## src/rtl/receive.sv

```systemverilog
// 1000BASE-X PCS receive state machine.
// Turns decoded 8B/10B code-groups into GMII receive signals. It recognises
// the ordered sets /I/, /S/, /T/ and /R/, flags false carrier, data errors and
// early packet end, and keeps saturating packet and error counters.
//
// Ports:
//   GTX_CLK        clock, rising edge
//   mr_main_reset  synchronous reset, active-high
//   sync_status    1 = decoder has code-group sync
//   RX_CODE_GROUP  decoded octet, valid every cycle
//   RX_IS_K        1 = RX_CODE_GROUP is a control character
//   RXD            GMII receive data (registered)
//   RX_DV          GMII receive data valid (registered)
//   RX_ER          GMII receive error (registered)
//   receiving      packet reception in progress (registered)
//   pkt_count      packets ended by /T/, saturating
//   err_count      cycles with RX_ER set, saturating
module receive #(
    parameter int unsigned CNT_W = 16,
    parameter logic [7:0]  K28_5 = 8'hBC,
    parameter logic [7:0]  K27_7 = 8'hFB,
    parameter logic [7:0]  K29_7 = 8'hFD,
    parameter logic [7:0]  K23_7 = 8'hF7,
    parameter logic [7:0]  D5_6  = 8'hC5,
    parameter logic [7:0]  D16_2 = 8'h50
) (
    input  logic             GTX_CLK,
    input  logic             mr_main_reset,
    input  logic             sync_status,
    input  logic [7:0]       RX_CODE_GROUP,
    input  logic             RX_IS_K,
    output logic [7:0]       RXD,
    output logic             RX_DV,
    output logic             RX_ER,
    output logic             receiving,
    output logic [CNT_W-1:0] pkt_count,
    output logic [CNT_W-1:0] err_count
);

    localparam logic [7:0] PREAMBLE   = 8'h55;
    localparam logic [7:0] FALSE_CARR = 8'h0E;

    typedef enum logic [5:0] {
        LINK_FAILED = 6'b000001,
        WAIT_FOR_K  = 6'b000010,
        RX_K        = 6'b000100,
        IDLE_D      = 6'b001000,
        RECEIVE     = 6'b010000,
        TRI_WAIT    = 6'b100000
    } state_e;

    state_e           state_q, state_d;
    logic [7:0]       rxd_q, rxd_d;
    logic             rx_dv_q, rx_dv_d;
    logic             rx_er_q, rx_er_d;
    logic             receiving_q, receiving_d;
    logic [CNT_W-1:0] pkt_count_q, pkt_count_d;
    logic [CNT_W-1:0] err_count_q, err_count_d;
    logic             pkt_done;

    logic is_comma, is_sop, is_eop, is_ext, is_idle_d;

    // Code-group classification
    always_comb begin
        is_comma  = RX_IS_K && (RX_CODE_GROUP == K28_5);
        is_sop    = RX_IS_K && (RX_CODE_GROUP == K27_7);
        is_eop    = RX_IS_K && (RX_CODE_GROUP == K29_7);
        is_ext    = RX_IS_K && (RX_CODE_GROUP == K23_7);
        is_idle_d = !RX_IS_K && ((RX_CODE_GROUP == D5_6) || (RX_CODE_GROUP == D16_2));
    end

    // Next state, next outputs and counter updates
    always_comb begin
        state_d     = state_q;
        rxd_d       = 8'h00;
        rx_dv_d     = 1'b0;
        rx_er_d     = 1'b0;
        receiving_d = 1'b0;
        pkt_done    = 1'b0;

        if (!sync_status) begin
            state_d = LINK_FAILED;
            // Losing sync mid-packet must corrupt the frame on GMII
            if (receiving_q) begin
                rx_dv_d = 1'b1;
                rx_er_d = 1'b1;
            end
        end else begin
            case (state_q)
                LINK_FAILED: state_d = WAIT_FOR_K;
                WAIT_FOR_K:  if (is_comma) state_d = RX_K;
                RX_K:        state_d = is_idle_d ? IDLE_D : WAIT_FOR_K;
                IDLE_D: begin
                    if (is_comma) begin
                        state_d = RX_K;
                    end else if (is_sop) begin
                        state_d     = RECEIVE;
                        rxd_d       = PREAMBLE;
                        rx_dv_d     = 1'b1;
                        receiving_d = 1'b1;
                    end else begin
                        state_d = WAIT_FOR_K;
                        rxd_d   = FALSE_CARR;
                        rx_er_d = 1'b1;
                    end
                end
                RECEIVE: begin
                    if (!RX_IS_K) begin
                        rxd_d       = RX_CODE_GROUP;
                        rx_dv_d     = 1'b1;
                        receiving_d = 1'b1;
                    end else if (is_eop) begin
                        state_d  = TRI_WAIT;
                        pkt_done = 1'b1;
                    end else if (is_comma) begin
                        // Early end: idle arrived without /T/
                        state_d = RX_K;
                        rx_dv_d = 1'b1;
                        rx_er_d = 1'b1;
                    end else begin
                        rxd_d       = RX_CODE_GROUP;
                        rx_dv_d     = 1'b1;
                        rx_er_d     = 1'b1;
                        receiving_d = 1'b1;
                    end
                end
                TRI_WAIT: begin
                    // A missing /R/ before the next /I/ is tolerated
                    if (is_comma && !is_ext) state_d = RX_K;
                    else                     state_d = WAIT_FOR_K;
                end
                default: state_d = LINK_FAILED;
            endcase
        end

        pkt_count_d = pkt_count_q;
        err_count_d = err_count_q;
        if (pkt_done && (pkt_count_q != {CNT_W{1'b1}}))
            pkt_count_d = pkt_count_q + CNT_W'(1);
        if (rx_er_d && (err_count_q != {CNT_W{1'b1}}))
            err_count_d = err_count_q + CNT_W'(1);
    end

    // State and output registers
    always_ff @(posedge GTX_CLK) begin
        if (mr_main_reset) begin
            state_q     <= LINK_FAILED;
            rxd_q       <= 8'h00;
            rx_dv_q     <= 1'b0;
            rx_er_q     <= 1'b0;
            receiving_q <= 1'b0;
            pkt_count_q <= '0;
            err_count_q <= '0;
        end else begin
            state_q     <= state_d;
            rxd_q       <= rxd_d;
            rx_dv_q     <= rx_dv_d;
            rx_er_q     <= rx_er_d;
            receiving_q <= receiving_d;
            pkt_count_q <= pkt_count_d;
            err_count_q <= err_count_d;
        end
    end

    assign RXD       = rxd_q;
    assign RX_DV     = rx_dv_q;
    assign RX_ER     = rx_er_q;
    assign receiving = receiving_q;
    assign pkt_count = pkt_count_q;
    assign err_count = err_count_q;

endmodule

```

## config.mk

```make
export PLATFORM = ihp-sg13g2
export DESIGN_NAME = receive
export DESIGN_NICKNAME = d
export VERILOG_FILES = /design/src/rtl/receive.sv
export SDC_FILE = /design/constraint.sdc
export NUM_CORES = 1
export LEC_CHECK = 0
export BUFFER_PORTS_ARGS = -buffer_cell sg13g2_buf_1
export CORE_UTILIZATION = 60
export CTS_CLUSTER_DIAMETER = 30
export CTS_CLUSTER_SIZE = 8
export DETAILED_ROUTE_END_ITERATION = 7
export PLACE_DENSITY_LB_ADDON = 0.15
export SETUP_SLACK_MARGIN = 0.02
export SLEW_MARGIN = 5
export SYNTH_ARGS = -nofsm -noshare
export SYNTH_HDL_FRONTEND = slang
export SYNTH_SLANG_ARGS = --single-unit
```

## constraint.sdc

```tcl
create_clock -name GTX_CLK -period 4.06 [get_ports GTX_CLK]
set_input_delay 0.609 -clock GTX_CLK [delete_from_list [all_inputs] [get_ports GTX_CLK]]
set_output_delay 0.609 -clock GTX_CLK [all_outputs]
set_load 0.02 [all_outputs]
```

==> results of run 1 <==
==> through the flow <==
| step | instance area, um^2 | util |
|---|---|---|
| CTS | 5650 | 0.731 |
| global route | 5650 | 0.731 |
| floorplan | 5130 | - |
| global placement | 5480 | 0.710 |
| finish | 5650 | 0.731 |
| detailed placement | 5480 | 0.710 |
==> final cells by class <==
class,count,share of cell area
Clock buffer,9,0.0231
Sequential cell,49,0.425
Timing Repair Buffer,62,0.0797
Clock inverter,7,0.00675
Tie cell,49,0.0630
Inverter,16,0.0154
Multi-Input combinational cell,216,0.387
==> flip-flops by register name, summed over array words and instances, names as in the netlist <==
signal,flops
state_q,6
RXD,8
receiving,1
pkt_count,16
err_count,16
RX_DV,1
RX_ER,1
==> cell usage in the layout, fill, tap and decap left out, types with 12 or more instances in the layout <==
| cell type | n |
|---|---|
| o21ai_1 | 12 |
| nand4_1 | 20 |
| nand2_1 | 17 |
| nand3_1 | 16 |
| dfrbpq_1 | 49 |
| inv_1 | 23 |
| nor3_1 | 13 |
| and2_1 | 12 |
| buf_1 | 62 |
| a21oi_1 | 19 |
| nor2_1 | 35 |
| tiehi | 49 |
==> logic make-up after synthesis <==
kind of cell / count (synthesis)
compound gates: 39
xor+xnor: 15
buf+inv: 26
flops: 49
mux: 8
other cells: 1
simple gates: 154
==> power breakdown <==
| part | switching [mW] | internal (mW) | total [mW] |
|---|---|---|---|
| Combinational | 0.0247 | 0.0102 | 0.0349 |
| Sequential | 0.00200 | 0.653 | 0.655 |
| Clock | 0.110 | 0.0869 | 0.197 |
==> worst min-delay path by stage <==
stage / start / to
final: pkt_count[5] / pkt_count[5]
after global routing: pkt_count[3] / pkt_count[3]
after CTS: pkt_count[5] / pkt_count[5]
after detailed placement: pkt_count[5] / pkt_count[5]
after global placement: pkt_count[5] / pkt_count[5]
after floorplan: pkt_count[5] / pkt_count[5]
==> metal layers <==
metal,vias to the layer above,track usage,part of all wire
Metal5,-,0,0.0018
Metal1,1245,-,-
Metal2,1020,0.231,0.56
Metal4,7,0,0.034
Metal3,64,0.113,0.40
==> cell usage after synthesis (all sizes together) <==
library cell   n  area (um^2)
a21o           2         25.4
xor2           9          131
a21oi         19          172
nand3         16          145
nand3b         1         12.7
and4           5         74.4
nor3          13          118
o21ai         12          109
tiehi          1         7.26
and2          12          109
nor2b         11         99.8
nor2          36          265
xnor2          6         87.1
and3           3         38.1
or4            3         43.5
mux2           8          145
buf           10         99.8
or2            3         27.2
dfrbpq        49         2400
a22oi          2         21.7
nor4           5         65.3
nand2         17          123
nand4         20          218
a221oi         4         58.1
or3            4         50.8
nand2b         5         45.4
inv           16         87.1
==> worst register-to-register path, delay by kind of cell, from the launching register on <==
kind	cells	stage delay [ps]
flops	1	240
simple gates	4	870
mux	1	160
compound gates	1	520
==> summary.md, run 1 <==
| Metric | Value |
|---|---|
| Run status | `finished, final reports clean` |
| Post-synthesis sequential area ratio | `0.502` |
| Tap cell count | `0` |
| Ports | `55` |
| GR Util All Layers | `0.0821` |
| Worst hold path cell count | `2` |
| Library cells used by synthesis | `33` |
| Rows | `23` |
| DR vias | `2336` |
| Reg2Reg Capture Point | `err_count[6]` |
| Reg2Reg Launch Point | `state_q[0]` |
| Vias per inst | `between 5 and 6` |
| Die height | `124 um` |
| First-pass GRT wire length | `about 14 mm` |
| Share of cells above drive strength 1 | `0.0294` |
| Final wirelength | `about 8.7 mm` |
| # diodes | `0` |
| Compound-Gate Fraction of Synth Area | `0.0809` |
| Simple-gate portion of the synthesized area | `0.300` |
| Die X | `about 120 um` |
| Largest net degree at the start of global routing | `9` |
| Post-CTS resize count | `0` |
| Hold Path Class | `register to register` |
| Vias in the first global route | `around 2300` |
| Core area | `7720 um^2` |
| Fin nets | `415` |
| Crit-path cells | `buf_1 > and4_2 > nand4_1 > nor4_2 > nand4_1 > xor2_1 > nor2_1` |
| Crit. End Element | `register` |
| Period utilisation layout | `0.485` |
| Post-route setup TNS | `0 ps` |
| R2R Setup Slk | `about 2200 ps` |
| Relative slew margins | `0.777` |
| Register Area | `between 2000 and 2500 um^2` |
| Drt wl/cell | `roughly 21 um` |
| Worst slew pin tran | `around 560 ps` |
| Clock Skews | `roughly 6 ps` |
| Critical path startpoint category | `primary input` |
| Hold Worst Slack | `318 ps` |
| # setup viols final | `0` |
| Slowest stage delay, CP | `roughly 430 ps` |
| Post-Syn Area | `4780 um^2` |
| Cells after DPL | `between 300 and 400` |
| Req. time, crit path | `4180 ps` |
| Crit path launch | `RX_CODE_GROUP[7]` |
| Final max-slew violation count | `0` |
| TritonRoute pass-1 iters | `4` |
| Routed wl Metal3 | `between 3 and 4 mm` |
| Setup CP Type | `primary input to register` |
| Minimum clock period | `between 1500 and 2000 ps` |
| Metal4 WL | `297 um` |
| Congestion Overflow GR | `0` |
| CTS tree | `built` |
| XOR/XNOR Fraction of Synth Area | `0.0456` |
| WL Metal2 | `between 4 and 5 mm` |
| Mux cell area share after synthesis | `0.0304` |
| CP endpoint | `pkt_count[9]` |
| Leak | `about 150 nW` |
| Worst IR Drop VDD | `around 0.0032 V` |
| Clock sinks | `a little under 50` |
| Post-CTS setup buffers | `0` |
| Fill cells | `between 300 and 400` |
| Hold Vio Cnt, Final | `0` |
| Port-buffer cells | `54` |
| Hold_buf cts | `0` |
| Post-DP HPWL | `approximately 6.8 mm` |
| Dpl ws | `between 1500 and 2000 ps` |
| Ys Warns | `1` |
| DRC | `0` |
| Pwr Total | `about 0.9 mW` |
| Max-fanout violation count | `0` |
| #FFs+latches synth | `between 40 and 50` |
| DR iter-0 viols | `around 180` |
| Worst-Skew Late Latency | `~230 ps` |
| Clock Pin Slew Worst Setup and Hold Paths | `about 50 ps` |
| Most used cell, CP | `nand4_1` |
| Max_cap viols | `0` |
| Worst r2r path cells | `6` |
| H-Tree Depth | `3` |
| Power Dens Cells | `157 nW/um^2` |
| Worst EP arrival | `2090 ps` |
| Multi-input gate area | `between 2000 and 2500 um^2` |
| Maximum fanout along the worst path | `8` |
| Cells after Synth | `292` |
| Synth-to-Final Area Change | `18.1%` |
| Main combinational cell family by area after synthesis | `simple AND/OR/NAND/NOR gates` |
| Initial Utilization | `0.619` |
| Unrepaired setup endpoints after global routing | `no` |
| Finished Layout Cells | `408` |
| CTS root buffer | `buf_4` |
| Final GP Congestion | `between 0.4 and 0.5` |
| Post-route ant nets | `0` |
| Die Footprint | `around 15000 um^2` |
| Initial antenna violation count | `0` |
| Clock buffer count from CTS | `9` |
| Syn Area/Cell | `between 15 and 20 um^2` |
| Max frequency | `0.507 GHz` |
| Final worst slack | `between 2000 and 2500 ps` |
| Crit path depth | `7` |
| CTS Buffer Depth | `2` |
| Crit-path slowest cell | `nor4_2` |
| Family with the most delay on the worst path | `simple AND/OR/NAND/NOR gates` |
| Buffers plus inverters on the worst setup path | `1` |
(Power assumes the default switching activity.)
==> run 2, diff against run 1 <==
--- a/config.mk
+++ b/config.mk
@@ -6,7 +6,7 @@
 export NUM_CORES = 1
 export LEC_CHECK = 0
 export BUFFER_PORTS_ARGS = -buffer_cell sg13g2_buf_1
-export CORE_UTILIZATION = 60
+export CORE_UTILIZATION = 50
 export CTS_CLUSTER_DIAMETER = 30
 export CTS_CLUSTER_SIZE = 8
 export DETAILED_ROUTE_END_ITERATION = 7
==> constraint.sdc (replaced) <==
create_clock -name GTX_CLK -period 1.7 [get_ports GTX_CLK]
set_input_delay 0.255 -clock GTX_CLK [delete_from_list [all_inputs] [get_ports GTX_CLK]]
set_output_delay 0.255 -clock GTX_CLK [all_outputs]
set_load 0.02 [all_outputs]
==> run 2 against run 1 <==
  * Via count shrank 2.4%
  * Routed wire length shrank 4.9%
  * Largest cell class unchanged
  * Critical endpoint is now err_count[5]
  * Sequential power grew 140%
  * Count of clock-buffer cells in the layout is the same
  * Core utilization shrank 11 points
  * Setup slack lost 1900 ps
  * Largest power group unchanged
==> summary.md, run 2 (synthesized netlist as in run 1, its figures left out) <==
| Metric | Value |
|---|---|
| Run status | `finished, final reports clean` |
| Final max-slew violation count | `0` |
| Hold Path Class | `primary input to register` |
| Congestion Overflow GR | `0` |
| CTS tree | `built` |
| Initial Utilization | `0.519` |
| Crit-path cells | `or4_1 > o21ai_1 > o21ai_1 > a221oi_1 > buf_1 > nand4_1 > mux2_1` |
| Fill cells | `a little over 500` |
| Critical path startpoint category | `register` |
| Port-buffer cells | `54` |
| Tap cell count | `0` |
| Clock sinks | `between 40 and 50` |
| Core area | `a little over 9000 um^2` |
| Die height | `around 130 um` |
| Slowest stage delay, CP | `~290 ps` |
| Post-Route Utilization | `0.622` |
| DR vias | `between 2000 and 2500` |
| Worst IR Drop VDD | `0.00305 V` |
| # setup viols final | `0` |
| Worst-Skew Late Latency | `230 ps` |
| Vias in the first global route | `between 2000 and 2500` |
| Crit-path slowest cell | `or4_1` |
| Max-fanout violation count | `0` |
| Rows | `25` |
| Most used cell, CP | `o21ai_1` |
| Commonest non-fill, non-tap cell in the layout | `buf_1` |
| Vias per inst | `roughly 5.5` |
| Metal4 WL | `between 100 and 150 um` |
| Req. time, crit path | `1810 ps` |
| Post-DP HPWL | `about 6.5 mm` |
| Crit. End Element | `register` |
| Unrepaired setup endpoints after global routing | `no` |
| Period utilisation layout | `0.896` |
| Multi-input gate area | `around 2200 um^2` |
| Fin nets | `approximately 420` |
| # diodes | `0` |
| Commonest non-fill, non-tap cells in the layout | `buf_1, dfrbpq_1, tiehi` |
| Hold Worst Slack | `195 ps` |
| Routed wl Metal3 | `around 3.3 mm` |
| Clock Pin Slew Worst Setup and Hold Paths | `~50 ps` |
| H-Tree Depth | `3` |
| Post-route setup TNS | `0 ps` |
| Power Dens Cells | `about 370 nW/um^2` |
| Clock Skews | `2.52 ps` |
| Post-route ant nets | `0` |
| Final wirelength | `8.29 mm` |
| DR iter-0 viols | `roughly 160` |
| Register Area | `between 2000 and 2500 um^2` |
| Setup CP Type | `register to register` |
| Share of cells above drive strength 1 | `0.0336` |
| Max frequency | `0.656 GHz` |
| CTS Buffer Depth | `2` |
| Ports | `55` |
| First-pass GRT wire length | `around 14 mm` |
| Die Footprint | `roughly 18000 um^2` |
| Worst slew pin tran | `307 ps` |
| CTS root buffer | `buf_4` |
| Clock buffer count from CTS | `9` |
| Die X | `roughly 130 um` |
| TritonRoute pass-1 iters | `4` |
| Largest net degree at the start of global routing | `9` |
| Leak | `between 200 and 250 nW` |
| WL Metal2 | `4.80 mm` |
| Maximum fanout along the worst path | `8` |
| Initial antenna violation count | `0` |
| Synth-to-Final Area Change | `19.9%` |
| Hold Vio Cnt, Final | `0` |
| Max_cap viols | `0` |
| Minimum clock period | `around 1500 ps` |
| DRC | `0` |
| Relative slew margins | `0.878` |
| Post-CTS resize count | `0` |
| Final GP Congestion | `approximately 0.51` |
| Drt wl/cell | `between 15 and 20 um` |
| Pwr Total | `between 2 and 2.5 mW` |
| Worst EP arrival | `between 1500 and 2000 ps` |
| GR Util All Layers | `0.0681` |
-- run 2: report_power, final --
| group | switching, mW | internal, mW |
|---|---|---|
| Combinational | 0.0556 | 0.0253 |
| Sequential | 0.00564 | 1.56 |
| Clock | 0.259 | 0.208 |
| Total | 0.321 | 1.79 |
-- run 2: critical path, delay by kind of cell, from the launching register on --
kind / cells / cell delay (ps)
DFF: 1 / 240
muxes: 1 / 160
and+or+nand+nor: 2 / 460
buffers and inverters: 1 / 200
AOI/OAI and AO/OA: 3 / 350
-- run 2: worst paths after layout --
kind / from / end / slack, ps / cells after the start
setup / recovery: state_q[0] / err_count[5] / 180 / 7
hold / removal: RX_CODE_GROUP[5] / RXD[5] / 200 / 2
setup reg to reg: state_q[0] / err_count[5] / 180 / 7
hold reg to reg: pkt_count[5] / pkt_count[5] / 300 / 2
-- run 2: repair_timing --
| action | 4_1_cts | 5_1_grt |
|---|---|---|
| hold buffers | 0 | 0 |
| endpoints found under the setup margin | 0 | 8 |
| setup buffers | 0 | 2 |
-- run 2: cell type report --
type	count	area share
Clock buffer	9	0.0228
Sequential cell	49	0.419
Inverter	16	0.0152
Multi-Input combinational cell	216	0.381
Tie cell	49	0.0621
Timing Repair Buffer	71	0.0931
Clock inverter	7	0.00665
-- run 2: through the flow --
stage / area, um^2 / setup slack (ps) / cells
detailed placement: 5530 / -31.7 / 399
finish: 5730 / 176 / 417
floorplan: 5130 / 204 / 340
global placement: 5530 / -15.5 / 399
CTS: 5700 / 59.5 / 415
global route: 5730 / 49.8 / 417
-- run 2: layer usage --
metal / global-route usage / vias to the layer above / share of wire
Metal5: 0 / - / 0
Metal4: 0 / 0 / 0.016
Metal3: 0.100 / 36 / 0.40
Metal2: 0.182 / 986 / 0.58
Metal1: - / 1259 / -
==> run 3, diff against run 2 <==
--- a/config.mk
+++ b/config.mk
@@ -6,10 +6,12 @@
 export NUM_CORES = 1
 export LEC_CHECK = 0
 export BUFFER_PORTS_ARGS = -buffer_cell sg13g2_buf_1
+export CORE_ASPECT_RATIO = 1.2
 export CORE_UTILIZATION = 50
 export CTS_CLUSTER_DIAMETER = 30
 export CTS_CLUSTER_SIZE = 8
 export DETAILED_ROUTE_END_ITERATION = 7
+export HOLD_SLACK_MARGIN = 0.03
 export PLACE_DENSITY_LB_ADDON = 0.15
 export SETUP_SLACK_MARGIN = 0.02
 export SLEW_MARGIN = 5
==> run 3 against run 2 <==
  * Core utilization grew 0.98 points
  * Register-to-register slack lost 20 ps
  * Critical path type unchanged
  * Critical path depth is the same
==> summary.md, run 3 (synthesized netlist as in run 1, its figures left out) <==
| Metric | Value |
|---|---|
| Ports | `55` |
| Die height | `around 140 um` |
| Vias per inst | `5.60` |
| Int Pwr | `about 1.8 mW` |
| Largest net degree at the start of global routing | `9` |
| Run status | `finished, final reports clean` |
| Final worst slack | `153 ps` |
| Sw frac | `0.154` |
| Initial antenna violation count | `0` |
| Unrepaired setup endpoints after global routing | `no` |
| Placed inst area | `5520 um^2` |
| Die Footprint | `about 18000 um^2` |
| Hold Path Class | `primary input to register` |
| Critical path startpoint category | `register` |
| Share of cells above drive strength 1 | `0.0384` |
| DR vias | `about 2300` |
| Congestion Overflow GR | `0` |
| Post-route ant nets | `0` |
| DRC | `0` |
| First-pass GRT wire length | `14.0 mm` |
| Rows | `27` |
| Fill cells | `just under 500` |
| P_sw | `0.326 mW` |
| Clock buffer count from CTS | `9` |
| Multi-input gate area | `approximately 2200 um^2` |
| Vias in the first global route | `2294` |
| Dpl ws | `-28.5 ps` |
| GR Util All Layers | `0.0698` |
| Sequential Power Share | `0.739` |
| Final max-slew violation count | `0` |
| CTS root buffer | `buf_4` |
| TritonRoute pass-1 iters | `4` |
| Leak | `223 nW` |
| Clock Pin Slew Worst Setup and Hold Paths | `~50 ps` |
| Clock sinks | `between 40 and 50` |
| Worst slew pin tran | `roughly 330 ps` |
| Register Area | `approximately 2400 um^2` |
| Crit. End Element | `register` |
| Drt wl/cell | `between 20 and 25 um` |
| Worst hold path cell count | `2` |
| Final GP Congestion | `around 0.48` |
| Post-DP HPWL | `6.97 mm` |
| Period utilisation layout | `0.910` |
| Hold_buf cts | `0` |
| Minimum clock period | `1550 ps` |
| # setup viols final | `0` |
| Maximum fanout along the worst path | `8` |
| Final wirelength | `slightly below 9 mm` |
| Commonest non-fill, non-tap cells in the layout | `buf_1, dfrbpq_1, tiehi` |
| Worst-Skew Late Latency | `between 200 and 250 ps` |
| Worst EP arrival | `1660 ps` |
| Clock Skews | `roughly 4.8 ps` |
| DR iter-0 viols | `approximately 130` |
| Fin nets | `424` |
| Commonest non-fill, non-tap cell in the layout | `buf_1` |
| Die X | `~120 um` |
| Port-buffer cells | `54` |
| Max_cap viols | `0` |
| CTS tree | `built` |
| Comb pwr share | `0.039` |
| Core area | `about 9100 um^2` |
| CTS Buffer Depth | `2` |
| Hold Vio Cnt, Final | `0` |
| Post-Route Utilization | `0.632` |
| Worst r2r path cells | `7` |
| Relative slew margins | `0.869` |
| Power share of the clock group | `0.222` |
| Max-fanout violation count | `0` |
| Pwr Total | `~2.1 mW` |
| Synth-to-Final Area Change | `19.9%` |
| Tap cell count | `0` |
| Setup CP Type | `register to register` |
| Initial Utilization | `0.527` |
| # diodes | `0` |
| Power Dens Cells | `roughly 370 nW/um^2` |
| Max frequency | `approximately 0.65 GHz` |
| H-Tree Depth | `3` |
| Final instance area | `5730 um^2` |
| Worst IR Drop VDD | `roughly 0.0035 V` |
| Hold Worst Slack | `about 200 ps` |
| Req. time, crit path | `~1800 ps` |
==> run 3: cell types whose count changed in the layout (fill, tap and decap cells not counted) <==
| cell | previous run | this run |
|---|---|---|
| buf_2 | 1 | 3 |
| buf_1 | 69 | 68 |
| buf_8 | 1 | 0 |
| nor4_1 | 4 | 3 |
| nor4_2 | 1 | 2 |
==> run 3: power groups by stage <==
| stage | Clock [mW] | Combinational, mW | Sequential, mW |
|---|---|---|---|
| floorplan | 0 | 0.0541 | 1.59 |
| global placement | 0 | 0.0775 | 1.59 |
| detailed placement | 0 | 0.0794 | 1.59 |
| CTS | 0.488 | 0.0798 | 1.56 |
| global route | 0.526 | 0.0937 | 1.56 |
| finish | 0.471 | 0.0822 | 1.57 |
==> run 3: metal layers <==
metal	up-vias	share of wire	track usage	wire length, um
Metal5	-	0	0	0
Metal4	0	0.036	0	313
Metal3	52	0.39	0.0965	3430
Metal2	1024	0.57	0.197	5040
Metal1	1261	-	-	-
==> run 3: worst max-delay path, cell delays in order, from the launching register on <==
cell and delay, ps:
dfrbpq_1 240, or4_1 300, o21ai_1 130, o21ai_1 90, a221oi_1 180, buf_2 170, nand4_1 150, mux2_1 160
==> run 3: path summary, 6_finish.rpt <==
check                                 startpoint           end  slack [ps]
worst max-delay path                  state_q[0]  err_count[6]         150
worst min-delay path            RX_CODE_GROUP[6]        RXD[6]         210
worst max register to register        state_q[0]  err_count[6]         150
worst min register to register      pkt_count[5]  pkt_count[5]         320
==> run 3: cell type report <==
type,instances,area share
sequential,49,0.419
tie,49,0.0621
multi-input combinational,216,0.383
inverter,16,0.0152
clock buffer,9,0.0228
clock inverter,7,0.00665
timing repair buffer,71,0.0909
==> run 3: through the flow <==
stage               setup TNS, ps  cells
floorplan                       0    340
detailed placement          -39.0    398
CTS                             0    416
finish                          0    417
global route                    0    417
global placement                0    398
==> run 3: repair_timing <==
action                     in CTS  in global routing
setup buffers                   2                  1
setup endpoints to repair       1                 11
pin swaps                       1                  1
resized for setup               0                  2
